<file path="src/rtl/crypto_job_scheduler.sv">
// Round-robin scheduler sharing one SPI crypto master link between two job requesters.
// Sequences master load, MOSI shift timing, done-strobe wait with timeout, MISO capture and response.
module crypto_job_scheduler #(
  parameter int NK      = 8,
  parameter int NB      = 4,
  parameter int TIMEOUT = 4096
) (
  input  logic             in_clk,
  input  logic             rst,
  input  logic [1:0]       req_i,
  input  logic [1:0]       mode_i,
  input  logic [32*NB-1:0] msg0_i,
  input  logic [32*NK-1:0] key0_i,
  input  logic [32*NB-1:0] msg1_i,
  input  logic [32*NK-1:0] key1_i,
  output logic [1:0]       ack_o,
  output logic             err_o,
  output logic [32*NB-1:0] result_o,
  output logic             busy_o,
  output logic             m_load_o,
  output logic             m_mode_o,
  output logic [32*NB-1:0] m_msg_o,
  output logic [32*NK-1:0] m_key_o,
  input  logic             done_enc_i,
  input  logic             done_dec_i,
  input  logic [32*NB-1:0] m_rx_data_i
);
  localparam int MSG_W = 32 * NB;
  localparam int KEY_W = 32 * NK;
  localparam logic [31:0] TX_LAST   = 32'(MSG_W + KEY_W - 1);
  localparam logic [31:0] RX_LAST   = 32'(MSG_W - 1);
  localparam logic [31:0] WAIT_LAST = 32'(TIMEOUT - 1);

  typedef enum logic [2:0] {
    IDLE, LOAD, SHIFT_TX, WAIT_DONE, SHIFT_RX, RESP, ABORT
  } state_t;

  state_t      state, state_next;
  logic [31:0] cnt, cnt_next;
  logic        grant;
  logic        win;
  logic        sel_done;
  logic        prev_done;
  logic        done_fall;

  // The requester that did not win last time takes a tie.
  assign win       = (req_i == 2'b11) ? ~grant : req_i[1];
  assign sel_done  = m_mode_o ? done_dec_i : done_enc_i;
  assign done_fall = prev_done & ~sel_done;
  assign busy_o    = (state != IDLE);
  assign m_load_o  = (state == LOAD);

  always_ff @(posedge in_clk or negedge rst) begin
    if (!rst) begin
      state <= IDLE;
      cnt   <= '0;
    end else begin
      state <= state_next;
      cnt   <= cnt_next;
    end
  end

  always_comb begin
    state_next = state;
    cnt_next   = cnt;
    case (state)
      IDLE: if (|req_i) state_next = LOAD;
      LOAD: begin
        cnt_next   = TX_LAST;
        state_next = SHIFT_TX;
      end
      SHIFT_TX: begin
        if (cnt == '0) begin
          state_next = WAIT_DONE;
          cnt_next   = '0;
        end else begin
          cnt_next = cnt - 32'd1;
        end
      end
      WAIT_DONE: begin
        if (done_fall) begin
          state_next = SHIFT_RX;
          cnt_next   = RX_LAST;
        end else if (cnt == WAIT_LAST) begin
          state_next = ABORT;
          cnt_next   = '0;
        end else begin
          cnt_next = cnt + 32'd1;
        end
      end
      SHIFT_RX: begin
        if (cnt == '0) state_next = RESP;
        else           cnt_next   = cnt - 32'd1;
      end
      RESP:    state_next = IDLE;
      ABORT:   state_next = IDLE;
      default: state_next = IDLE;
    endcase
  end

  // Response registers load on entry to RESP/ABORT so ack_o is high exactly while in those states.
  always_ff @(posedge in_clk or negedge rst) begin
    if (!rst) begin
      grant     <= 1'b1;
      prev_done <= 1'b0;
      ack_o     <= '0;
      err_o     <= 1'b0;
      result_o  <= '0;
      m_mode_o  <= 1'b0;
      m_msg_o   <= '0;
      m_key_o   <= '0;
    end else begin
      prev_done <= sel_done;
      ack_o     <= '0;
      if (state == IDLE && |req_i) begin
        grant    <= win;
        m_mode_o <= mode_i[win];
        m_msg_o  <= win ? msg1_i : msg0_i;
        m_key_o  <= win ? key1_i : key0_i;
      end
      if (state_next == RESP) begin
        ack_o[grant] <= 1'b1;
        err_o        <= 1'b0;
        result_o     <= m_rx_data_i;
      end
      if (state_next == ABORT) begin
        ack_o[grant] <= 1'b1;
        err_o        <= 1'b1;
      end
    end
  end
endmodule
</file>
<file path="config.mk">
export PLATFORM = ihp-sg13g2
export DESIGN_NAME = crypto_job_scheduler
export DESIGN_NICKNAME = d
export VERILOG_FILES = /design/src/rtl/crypto_job_scheduler.sv
export SDC_FILE = /design/constraint.sdc
export NUM_CORES = 1
export LEC_CHECK = 0
export BUFFER_PORTS_ARGS = -buffer_cell sg13g2_buf_2
export CAP_MARGIN = 20
export CELL_PAD_IN_SITES_DETAIL_PLACEMENT = 2
export CELL_PAD_IN_SITES_GLOBAL_PLACEMENT = 2
export CORE_AREA = 20 20 459 462
export CTS_CLUSTER_DIAMETER = 150
export CTS_CLUSTER_SIZE = 7
export DETAILED_ROUTE_END_ITERATION = 16
export DIE_AREA = 0 0 479 482
export PLACE_DENSITY = 0.78
export SYNTH_ARGS = -nofsm -noshare
export SYNTH_HDL_FRONTEND = slang
export SYNTH_SLANG_ARGS = --single-unit
</file>
<file path="constraint.sdc">
create_clock -name in_clk -period 2.8 [get_ports in_clk]
set_input_delay 0.14 -clock in_clk [delete_from_list [all_inputs] [get_ports in_clk]]
set_output_delay 0.14 -clock in_clk [all_outputs]
set_load 0.03 [all_outputs]
</file>
Word-level counts from Yosys, hierarchy flattened
Cells that the tools add are included.
{"block": "word_totals", "reg_bits": 553, "latch_bits": 0, "mem_bits_rw": 0, "mem_bits_ro": 0, "in_bits": 904, "output_inout_bits": 518, "mem_count": 0}
{"block": "op_classes", "add_sub_neg": 2, "multipliers": 0, "n_div": 0, "magnitude_cmp": 3, "n_eq_ne": 9, "shifts": 0, "mux": 23, "bitwise_logic": 4, "reduce_logical": 9}
{"cell": "$mux W256", "n": 1}
{"cell": "$mux W128", "n": 1}
{"cell": "$mux W32", "n": 4}
{"cell": "$pmux W32 S4", "n": 1}
{"cell": "$add A32 B1 Y32 const B", "n": 1}
{"cell": "$eq A32 B12 Y1 const B", "n": 1}
{"cell": "$logic_not A32 Y1", "n": 1}
{"cell": "$sub A32 B1 Y32 const B", "n": 1}
{"cell": "$mux W3", "n": 5}
{"cell": "$pmux W3 S5", "n": 1}
{"cell": "$eq A3 B3 Y1 const B", "n": 3}
{"cell": "$mux W1", "n": 7}
{"cell": "$eq A3 B2 Y1 const B", "n": 2}
{"cell": "$lt A1 B2 Y1 const B", "n": 2}
{"cell": "$mux W2", "n": 2}
{"cell": "$reduce_bool A4 Y1", "n": 1}
{"cell": "$eq A3 B1 Y1 const B", "n": 1}
{"cell": "$logic_not A3 Y1", "n": 1}
{"cell": "$reduce_bool A3 Y1", "n": 1}
{"cell": "$eq A2 B2 Y1 const B", "n": 1}
{"cell": "$logic_and A1 B1 Y1", "n": 2}
{"cell": "$ne A2 B2 Y1 const B", "n": 1}
{"cell": "$not A1 Y1", "n": 2}
{"cell": "$or A2 B2 Y2", "n": 1}
{"cell": "other kinds (6)", "n": 6}

Logic depth before layout (Yosys ltp)
Gate-level depths: netlist (run 1).
{"block": "depth", "depth_word": 9, "ltp_mapped": 12, "depth_no_buf": 7}

Least setup slack after synthesis (run 1)
OpenSTA, ideal clock, no wires.
{"block": "synth_path", "path_type": "flip-flop to flip-flop", "start": "reg cnt[2]", "end": "reg cnt[31]", "setup_time_ns": 0.127, "arrival_time_ns": 1.427, "t_required_ns": 2.673, "path_slack_ns": 1.245, "stages_incl_launch_ff": 13, "path_buffers": 5, "period_less_slack_ns": 1.555, "path_cell_list": "dfrbpq_1 > buf_8 > nand4_1 > buf_4 > or3_1 > buf_4 > nor4_1 > buf_2 > and4_1 > buf_2 > nand3_1 > nor2b_1 > a22oi_1"}
{"block": "synth_between", "elab_chain_len": 4}
{"item": "from (decl)", "line_no": "39", "rtl": "logic [31:0] cnt, cnt_next;"}
{"item": "from (signal assigned)", "line_no": "59", "rtl": "cnt <= cnt_next;"}
{"item": "$add A32 B1 Y32 / $eq A32 B12 Y1 (equally long branches)", "line_no": "88, 84"}
{"item": "$mux W32", "line_no": "84", "rtl": "end else if (cnt == WAIT_LAST) begin"}
{"item": "$mux W32", "line_no": "81", "rtl": "if (done_fall) begin"}
{"item": "$pmux W32 S4", "line_no": "66", "rtl": "case (state)"}
Parallel ways exist; a longest one is shown, timed or not. The select of a mux whose other input is x is not followed.
A chain may end at the register's enable or synchronous reset.

Worst setup path in the final report (run 1)
{"block": "layout_path", "start": "reg grant", "end": "reg m_key_o[191]"}
{"block": "layout_between", "elab_chain_len": 3}
{"item": "from (decl)", "line_no": "40", "rtl": "logic grant;"}
{"item": "from (signal assigned)", "line_no": "116", "rtl": "grant <= win;"}
{"item": "$not A1 Y1", "line_no": "47", "rtl": "assign win = (req_i == 2'b11) ? ~grant : req_i[1];"}
{"item": "$mux W1", "line_no": "47"}
{"item": "$mux W256", "line_no": "119", "rtl": "m_key_o <= win ? key1_i : key0_i;"}
{"item": "to (signal assigned)", "line_no": "119"}
{"item": "to (decl)", "line_no": "23", "rtl": "output logic [32*NK-1:0] m_key_o,"}
Every way passes these cells.

==> flow_metrics.env, run 1 <==
export IMPL_hpwl_um=193300
export IMPL_routed_wl_metal3_um=115100
export IMPL_final_area_um2=80630
export IMPL_switching_power_mw=13.88
export IMPL_final_setup_skew_ns=0.05717
export IMPL_wl_metal4_um=22480
export IMPL_tns_ns=0
export IMPL_cellPowerDensity_nw_per_um2=483.4
export IMPL_fin_nets=6239
export IMPL_crit_type="flip-flop to flip-flop"
export IMPL_wl_metal2_um=157800
export IMPL_place_area_um2=62390
export IMPL_seq_power_share_pct=41.2
export IMPL_dieArea_um2=230900
export IMPL_p_total_mw=38.98
export IMPL_syn_avg_cell_area_um2=17.08
export IMPL_drc=0
export IMPL_fanout_violations=1
export IMPL_cts_root_buf="buf_16"
export IMPL_synthCells=2836
export IMPL_htreeDepth=4
export IMPL_die_y_um=482
export IMPL_grt_pass1_wl_um=365600
export IMPL_finalSetupViolations=0
export IMPL_relSlewSlack_pct=77.69
export IMPL_layout_setup_ws_ns=0.4010
export IMPL_initial_core_util_pct=25.18
export IMPL_synth_common_cells="a21oi_1 (816), dfrbpq_1 (553), nor2_1 (425), and2_1 (402), buf_1 (190)"
export IMPL_clk_pin_slew_ns=0.02
export IMPL_critPathSlowestCell="dlygate4sd3_1"
export IMPL_core_um2=192400
export IMPL_hold_viol=0
export IMPL_status="complete, but fails checks"
export IMPL_final_fill_count=12480
export IMPL_p_sw_share_pct=35.61
export IMPL_fin_crit_ns=2.399
export IMPL_num_vias=36240
export IMPL_cts_tree="done"
export IMPL_synth_area_top_cells="dfrbpq_1 (56%), a21oi_1 (15%), and2_1 (7.5%), nor2_1 (6.4%), mux2_1 (4.9%)"
export IMPL_crit_arrival_ns=2.60
export IMPL_cp_required_ns=3.00
export IMPL_track_usage_pct=14.82
export IMPL_grt_max_degree=17
export IMPL_worst_setup_path_end_kind="flip-flop"
export IMPL_rsz0062_at_grt="no"
export IMPL_clock_path_buffers=3
export IMPL_wl_um=295600
export IMPL_insertion_delay_ns=0.39
export IMPL_min_path_type="primary input to flip-flop"
export IMPL_drt_iter0_drc=3568
export IMPL_grt_pass1_vias=34810
export IMPL_drive_gt1_share_pct=29.76
export IMPL_share_comb_of_total_power_pct=35.7
export IMPL_netlist_area_leader_share_pct=55.93
export IMPL_synth_largest_area_cell="dfrbpq_1"
export IMPL_timing_critical_path_cells="nand2b_1 -> and2_2 -> buf_8 -> buf_1 -> buf_1 -> buf_1 -> and2_1 -> a21oi_1 -> dlygate4sd3_1 -> a21oi_1"
export IMPL_cts_inserted_buffers=98
export IMPL_max_stage_delay_ns=0.43
export IMPL_synth_seq_area_share_pct=55.93
export IMPL_path_common_cell="buf_1"
export IMPL_crit_fanout=8
export IMPL_p_clk_share_pct=23.1
export IMPL_leakagePower_nw=7648
export IMPL_gr_total_overflow=0
export IMPL_yosysUniqueCellTypes=34
export IMPL_crit_family="buffers and inverters"
export IMPL_whs_ns=0.08684
export IMPL_worst_pin_slew_ns=0.5595
export IMPL_port_buffers=1421
export IMPL_postCtsSetupBuffers=0
export IMPL_power_internal_mw=25.09
export IMPL_peakVddDrop_mv=9.649
export IMPL_io_pins=1422
export IMPL_maxSlewViolCount=0
export IMPL_ant_nets=0
export IMPL_startpoint_type="flip-flop"
export IMPL_drt_vias_per_instance=6.766
export IMPL_final_core_util_pct=41.91
export IMPL_area_growth_pct=66.47
export IMPL_maxCapViolCount=0
export IMPL_yosys_most_used_dff="dfrbpq_1"
export IMPL_num_tap_cells=0
export IMPL_violations="fanout limit"
export IMPL_clock_sinks=553
export IMPL_placedCellCount=4440
export IMPL_syn_num_nets=3740
export IMPL_yosysMostFrequentCell="a21oi_1"
export IMPL_die_w_um=479
export IMPL_wl_per_cell_um=55.18
export IMPL_postSynthRegisterBits=553
export IMPL_fin_crit_sh_pct=85.68
export IMPL_yosys_warnings=1
export IMPL_netlist_area_um2=48440
export IMPL_max_freq_ghz=0.4168
export IMPL_grt_antenna_before_repair=10
export IMPL_place_ws_ns=0.5941
export IMPL_gp_congestion=0.6680
export IMPL_final_cells=5356
export IMPL_firstDrtPassIters=5
export IMPL_path_buf_inv=5
export IMPL_rows=116
cell usage in the layout (no fill, tap or decap), drive strengths merged:
master and n:
a22oi 18, nor4 9, dfrbpq 553, nand3b 5, a21oi 817, nor2b 6
xnor2 3, or3 6, nand3 12, inv 23, o21ai 54, antennanp 4
nor3 26, or4 2, nand2 36, and4 4, or2 8, mux2 132
nor2 425, nand4 8, buf 1977, and3 4, nand2b 10, and2 402
a221oi 11, a21o 6, dlygate4sd3 795
per-layer routing:
layer | vias up | track usage, % | share of wire, %
Metal1 | 15110 | - | -
Metal2 | 19180 | 39.01 | 53
Metal3 | 1921 | 20.88 | 39
Metal4 | 28 | 1.381 | 7.6
Metal5 | - | 0 | 0.081
area by class of cell:
class	count	area [um2]	area share [%]
Clock inverter	2	14.52	0.01800
Clock buffer	115	5216	6.470
Antenna cell	4	21.77	0.02700
Inverter	21	114.3	0.1418
Multi-Input combinational cell	2004	18860	23.39
Timing Repair Buffer	2657	29310	36.35
Sequential cell	553	27090	33.60
path summary, 6_finish.rpt:
| check | from | to | slack [ns] | cells past startpoint |
|---|---|---|---|---|
| setup / recovery | grant | m_key_o[191] | 0.40 | 10 |
| hold / removal | key0_i[224] | m_key_o[224] | 0.09 | 3 |
| setup reg to reg | grant | m_key_o[191] | 0.40 | 10 |
| hold reg to reg | grant | ack_o[1] | 0.30 | 1 |
| max in group asynchronous | rst | m_key_o[224] | 1.62 | 5 |
| min in group asynchronous | rst | m_key_o[1] | 0.28 | 2 |
worst min-delay path: cells and delay by family:
family,cells,cell delay [ns]
buffers and inverters,1,0.06
AOI/OAI and AO/OA,2,0.17
kinds of logic (layout without fill, tap and decap cells):
group / Yosys count / after routing / synth area share [%]
compound gates: 906 / 906 / 17.22
xor+xnor: 3 / 3 / 0.08991
buf+inv: 279 / 2795 / 5.132
flops: 553 / 553 / 55.93
mux: 132 / 132 / 4.945
other cells: 0 / 4 / 0
simple gates: 963 / 963 / 16.68
what timing repair did:
item	CTS	global route
setup endpoints to repair	0	11
hold buffers	704	91
gates resized for setup	0	1
endpoints found under the hold margin	454	69
power by group through the flow:
| stage | sequential (mW) | clock, mW | combinational, mW |
|---|---|---|---|
| floorplan | 17.9 | 0 | 3.59 |
| global placement | 15.7 | 0 | 11.3 |
| detailed placement | 15.7 | 0 | 11.6 |
| CTS | 15.7 | 8.78 | 12.7 |
| global route | 16.2 | 9.32 | 14.7 |
| finish | 16.1 | 9.00 | 13.9 |
state kept, by name (all words and copies together), names as in the netlist:
| register | flops |
|---|---|
| err_o | 1 |
| state | 3 |
| result_o | 128 |
| prev_done | 1 |
| ack_o | 2 |
| m_msg_o | 128 |
| m_key_o | 256 |
| cnt | 32 |
| m_mode_o | 1 |
| grant | 1 |
No activity file was read; power rests on OpenSTA's default activity.
==> run 2, diff against run 1 <==
--- a/config.mk
+++ b/config.mk
@@ -15,6 +15,7 @@
 export DETAILED_ROUTE_END_ITERATION = 16
 export DIE_AREA = 0 0 479 482
 export PLACE_DENSITY = 0.78
+export RECOVER_POWER = 100
 export SYNTH_ARGS = -nofsm -noshare
 export SYNTH_HDL_FRONTEND = slang
 export SYNTH_SLANG_ARGS = --single-unit
==> run 2 against run 1 <==
Against the previous run:
- the run still ends with fanout limit unresolved
- utilization shrank 0.58 points
- sequential power about the same
- power decreased by 1.8%
- register-to-register slack got worse by 0.22 ns
- critical path depth shrank 1
- sequential share of layout area grew 0.47 points
- wire length is 0.17% lower
- largest power group unchanged
==> flow_metrics.env, run 2 (same netlist as run 1, synthesis figures left out) <==
export IMPL_status="complete, but fails checks"
export IMPL_violations="fanout limit"
export IMPL_startpoint_type="flip-flop"
export IMPL_die_y_um=482
export IMPL_core_um2=192400
export IMPL_drive_gt1_share_pct=19.36
export IMPL_switching_power_mw=13.79
export IMPL_tns_ns=0
export IMPL_relSlewSlack_pct=77.37
export IMPL_hold_path_startpoint="key0_i[224]"
export IMPL_num_vias=36130
export IMPL_largest_reg_flops=256
export IMPL_maxSlewViolCount=0
export IMPL_peakVddDrop_mv=9.615
export IMPL_whs_ns=0.08515
export IMPL_final_core_util_pct=41.33
export IMPL_p_clk_share_pct=23.5
export IMPL_grt_antenna_before_repair=11
export IMPL_grt_pass1_wl_um=365600
export IMPL_place_ws_ns=0.5941
export IMPL_clock_path_buffers=3
export IMPL_min_path_type="primary input to flip-flop"
export IMPL_final_setup_skew_ns=0.05648
export IMPL_cts_inserted_buffers=98
export IMPL_firstDrtPassIters=5
export IMPL_area_growth_pct=64.16
export IMPL_port_buffers=1421
export IMPL_seq_power_share_pct=41.9
export IMPL_io_pins=1422
export IMPL_ant_nets=0
export IMPL_mostFrequentLayoutCells="buf_1 (951), buf_2 (905), a21oi_1 (817)"
export IMPL_grt_max_degree=17
export IMPL_maxCapViolCount=0
export IMPL_drc=0
export IMPL_cp_startpoint="grant"
export IMPL_top_regs="m_key_o x256, m_msg_o x128, result_o x128"
export IMPL_cts_tree="done"
export IMPL_fin_crit_ns=2.616
export IMPL_power_internal_mw=24.46
export IMPL_gr_total_overflow=0
export IMPL_drt_vias_per_instance=6.745
export IMPL_drt_iter0_drc=3524
export IMPL_final_fill_count=12770
export IMPL_worst_pin_slew_ns=0.5675
export IMPL_layout_setup_ws_ns=0.1843
export IMPL_cellPowerDensity_nw_per_um2=481.2
export IMPL_worst_setup_path_end_kind="flip-flop"
export IMPL_r2r_start="grant"
export IMPL_wl_um=295000
export IMPL_cp_required_ns=3.07
export IMPL_hold_viol=0
export IMPL_clock_sinks=553
export IMPL_rows=116
export IMPL_dieArea_um2=230900
export IMPL_fin_crit_sh_pct=93.42
export IMPL_fanout_violations=1
export IMPL_gp_congestion=0.6680
export IMPL_mostFrequentLayoutCell="buf_1"
export IMPL_top_register="m_key_o"
export IMPL_finalSetupViolations=0
export IMPL_fin_nets=6239
export IMPL_p_sw_share_pct=36.04
export IMPL_leakagePower_nw=7646
export IMPL_die_w_um=479
export IMPL_crit_arrival_ns=2.89
export IMPL_postCtsSetupBuffers=0
export IMPL_share_comb_of_total_power_pct=34.6
export IMPL_num_tap_cells=0
export IMPL_grt_pass1_vias=34810
export IMPL_cts_root_buf="buf_16"
export IMPL_crit_type="flip-flop to flip-flop"
export IMPL_clk_pin_slew_ns=0.03
export IMPL_track_usage_pct=14.82
export IMPL_crit_fanout=8
export IMPL_htreeDepth=4
export IMPL_max_freq_ghz=0.3823
export IMPL_wl_per_cell_um=55.09
export IMPL_initial_core_util_pct=25.18
export IMPL_insertion_delay_ns=0.38
export IMPL_hpwl_um=193300
==> run 2: worst max-delay path, stage by stage (launching register included) <==
cell and delay [ns]:
dfrbpq_1 0.21, nand2b_1 0.15, nand2_1 0.35, buf_4 0.28, buf_1 0.23, buf_1 0.27, buf_1 0.27, a21oi_1 0.16
dlygate4sd3_1 0.45, a21oi_1 0.12
==> run 2: repair_timing <==
action,in CTS,in global routing
resized for setup,0,1
hold buffers,704,91
endpoints found under the hold margin,454,69
setup endpoints to repair,0,11
==> run 2: power groups by stage <==
stage	clock network (mW)	logic [mW]	registers [mW]
after floorplan	0	3.59	17.9
after global placement	0	11.3	15.7
after detailed placement	0	11.6	15.7
after CTS	8.78	12.7	15.7
after global routing	9.31	14.0	16.2
final	8.99	13.2	16.0
==> run 2: metrics by stage <==
stage,total power [mW],cell area [um2],cells
2_1_floorplan,21.50,48440,2836
3_3_place_gp,27.01,62390,4440
3_5_place_dp,27.35,62390,4440
4_1_cts,37.22,79120,5261
5_1_grt,39.52,79510,5356
6_report,38.26,79510,5356
==> run 2: path summary, 6_finish.rpt <==
path | slack, ns | to | cells past startpoint
setup / recovery | 0.18 | m_msg_o[58] | 9
min in group asynchronous | 0.43 | m_msg_o[103] | 2
setup reg to reg | 0.18 | m_msg_o[58] | 9
hold reg to reg | 0.30 | ack_o[1] | 1
max in group asynchronous | 1.08 | result_o[99] | 6
hold / removal | 0.09 | m_key_o[224] | 3
==> run 2: per-layer routing <==
layer	wire [um]	vias up	part of all wire [%]	GRT usage, %
Metal5	300	-	0.10	0
Metal4	22760	32	7.7	1.381
Metal3	114700	1910	39	20.88
Metal2	157300	19090	53	39.01
Metal1	-	15100	-	-
==> run 2: final cells by class <==
type | instances | area [um2] | area share [%]
antenna | 4 | 21.77 | 0.02738
clock buffer | 115 | 5216 | 6.561
clock inverter | 2 | 14.52 | 0.01826
inverter | 21 | 114.3 | 0.1438
multi-input combinational | 2004 | 18840 | 23.70
sequential | 553 | 27090 | 34.07
timing repair buffer | 2657 | 28210 | 35.48
==> run 3, diff against run 2 <==
--- a/config.mk
+++ b/config.mk
@@ -14,7 +14,7 @@
 export CTS_CLUSTER_SIZE = 7
 export DETAILED_ROUTE_END_ITERATION = 16
 export DIE_AREA = 0 0 479 482
-export PLACE_DENSITY = 0.78
+export PLACE_DENSITY = 0.68
 export RECOVER_POWER = 100
 export SYNTH_ARGS = -nofsm -noshare
 export SYNTH_HDL_FRONTEND = slang
==> run 3 against run 2 <==
Against the previous run:
- the flow still finishes with violations (fanout limit)
- fmax up 3.7%
- non-clock buffer count down 15
- worst setup slack better by 0.094 ns
- first-iteration DRC count down 27%
- sequential share of layout area up 0.44 points
- flip-flop and latch count unchanged
- cell area down 1.3%
- die area unchanged
- via count down 7.6%
- largest cell class unchanged
- largest power group unchanged
- highest routed layer unchanged
==> flow_metrics.env, run 3 (same netlist as run 1, synthesis figures left out) <==
export IMPL_clock_path_buffers=3
export IMPL_hpwl_um=193200
export IMPL_status="complete, but fails checks"
export IMPL_peakVddDrop_mv=7.570
export IMPL_min_path_type="primary input to flip-flop"
export IMPL_fin_nets=6223
export IMPL_port_buffers=1421
export IMPL_io_pins=1422
export IMPL_fanout_violations=1
export IMPL_cts_tree="done"
export IMPL_htreeDepth=4
export IMPL_ant_nets=0
export IMPL_timing_critical_path_cells="nand2b_1 -> and2_1 -> buf_1 -> buf_1 -> buf_1 -> and2_1 -> a21oi_1 -> dlygate4sd3_1 -> a21oi_1"
export IMPL_postCtsSetupBuffers=0
export IMPL_max_freq_ghz=0.3966
export IMPL_top_regs="m_key_o x256, m_msg_o x128, result_o x128"
export IMPL_num_vias=33360
export IMPL_whs_ns=0.07965
export IMPL_cts_root_buf="buf_16"
export IMPL_drive_gt1_share_pct=19.06
export IMPL_drt_iter0_drc=2582
export IMPL_num_tap_cells=0
export IMPL_path_buf_inv=4
export IMPL_insertion_delay_ns=0.35
export IMPL_rows=116
export IMPL_drt_vias_per_instance=6.271
export IMPL_fin_crit_ns=2.521
export IMPL_cts_inserted_buffers=97
export IMPL_wl_per_cell_um=50.08
export IMPL_finalSetupViolations=0
export IMPL_violations="fanout limit"
export IMPL_die_y_um=482
export IMPL_leakagePower_nw=7666
export IMPL_max_stage_delay_ns=0.47
export IMPL_largest_reg_flops=256
export IMPL_gp_congestion=0.6588
export IMPL_startpoint_type="flip-flop"
export IMPL_track_usage_pct=13.36
export IMPL_initial_core_util_pct=25.18
export IMPL_die_w_um=479
export IMPL_mostFrequentLayoutCell="buf_1"
export IMPL_area_growth_pct=62.06
export IMPL_crit_family="buffers and inverters"
export IMPL_grt_pass1_vias=33750
export IMPL_critPathSlowestCell="dlygate4sd3_1"
export IMPL_crit_arrival_ns=2.75
export IMPL_worst_setup_path_end_kind="flip-flop"
export IMPL_final_setup_skew_ns=0.008560
export IMPL_cp_required_ns=3.03
export IMPL_grt_antenna_before_repair=11
export IMPL_n_antenna_cell=0
export IMPL_grt_pass1_wl_um=331000
export IMPL_maxCapViolCount=0
export IMPL_tns_ns=0
export IMPL_p_total_mw=36.01
export IMPL_firstDrtPassIters=5
export IMPL_grt_max_degree=17
export IMPL_core_um2=192400
export IMPL_cellPowerDensity_nw_per_um2=458.8
export IMPL_clk_pin_slew_ns=0.03
export IMPL_top_register="m_key_o"
export IMPL_crit_fanout=8
export IMPL_final_core_util_pct=40.80
export IMPL_rsz0062_at_grt="no"
export IMPL_clock_sinks=553
export IMPL_worst_pin_slew_ns=0.7004
export IMPL_dieArea_um2=230900
export IMPL_wl_um=266500
export IMPL_crit_type="flip-flop to flip-flop"
export IMPL_mostFrequentLayoutCells="buf_1 (945), buf_2 (906), a21oi_1 (816)"
export IMPL_gr_total_overflow=0
export IMPL_fin_crit_sh_pct=90.05
export IMPL_relSlewSlack_pct=72.07
export IMPL_drc=0
export IMPL_hold_viol=0
export IMPL_path_common_cell="buf_1"
export IMPL_maxSlewViolCount=0
run 3: where the power goes:
group / internal [mW] / switching, mW
Combinational: 3.91 / 8.62
Sequential: 14.5 / 1.20
Clock: 5.04 / 2.71
Total: 23.5 / 12.5
run 3: cell type report:
class / count / area (um2)
Clock inverter: 3 / 23.59
Inverter: 21 / 114.3
Multi-Input combinational cell: 2004 / 18850
Sequential cell: 553 / 27090
Timing Repair Buffer: 2642 / 28020
Clock buffer: 97 / 4400
Fill cell: 12840 / 113900
run 3: worst paths after layout:
kind,start,endpoint,slack (ns),depth (start not counted)
min in group asynchronous,rst,result_o[26],0.56,2
min reg2reg,m_msg_o[48],m_msg_o[48],0.30,2
min,key0_i[254],m_key_o[254],0.08,3
max in group asynchronous,rst,m_key_o[248],1.16,6
max,grant,m_key_o[154],0.28,9
max reg2reg,grant,m_key_o[154],0.28,9
run 3: worst reg2reg max path, stage by stage (launching register included):
cell	delay [ns]
dfrbpq_1	0.23
nand2b_1	0.11
and2_1	0.37
buf_1	0.40
buf_1	0.24
buf_1	0.27
and2_1	0.16
a21oi_1	0.06
dlygate4sd3_1	0.47
a21oi_1	0.10
run 3: through the flow:
| stage | std cells | setup slack [ns] | instance area (um2) |
|---|---|---|---|
| after global placement | 4431 | 0.6966 | 62280 |
| after CTS | 5166 | 0.5071 | 77070 |
| after floorplan | 2836 | 1.245 | 48440 |
| after detailed placement | 4431 | 0.6384 | 62280 |
| final | 5320 | 0.2787 | 78500 |
| after global routing | 5320 | 0.07437 | 78500 |
run 3: repair_timing:
item / in CTS / in global routing
hold buffers: 635 / 154
endpoints found under the setup margin: 0 / 0
resized for setup: 0 / 0
endpoints found under the hold margin: 441 / 112
run 3: metal layers:
metal / track usage, % / wire length, um / part of all wire [%]
Metal3: 20.55 / 112400 / 42
Metal4: 0.8300 / 13870 / 5.2
Metal5: 0.05554 / 650 / 0.24
Metal2: 33.36 / 139500 / 52
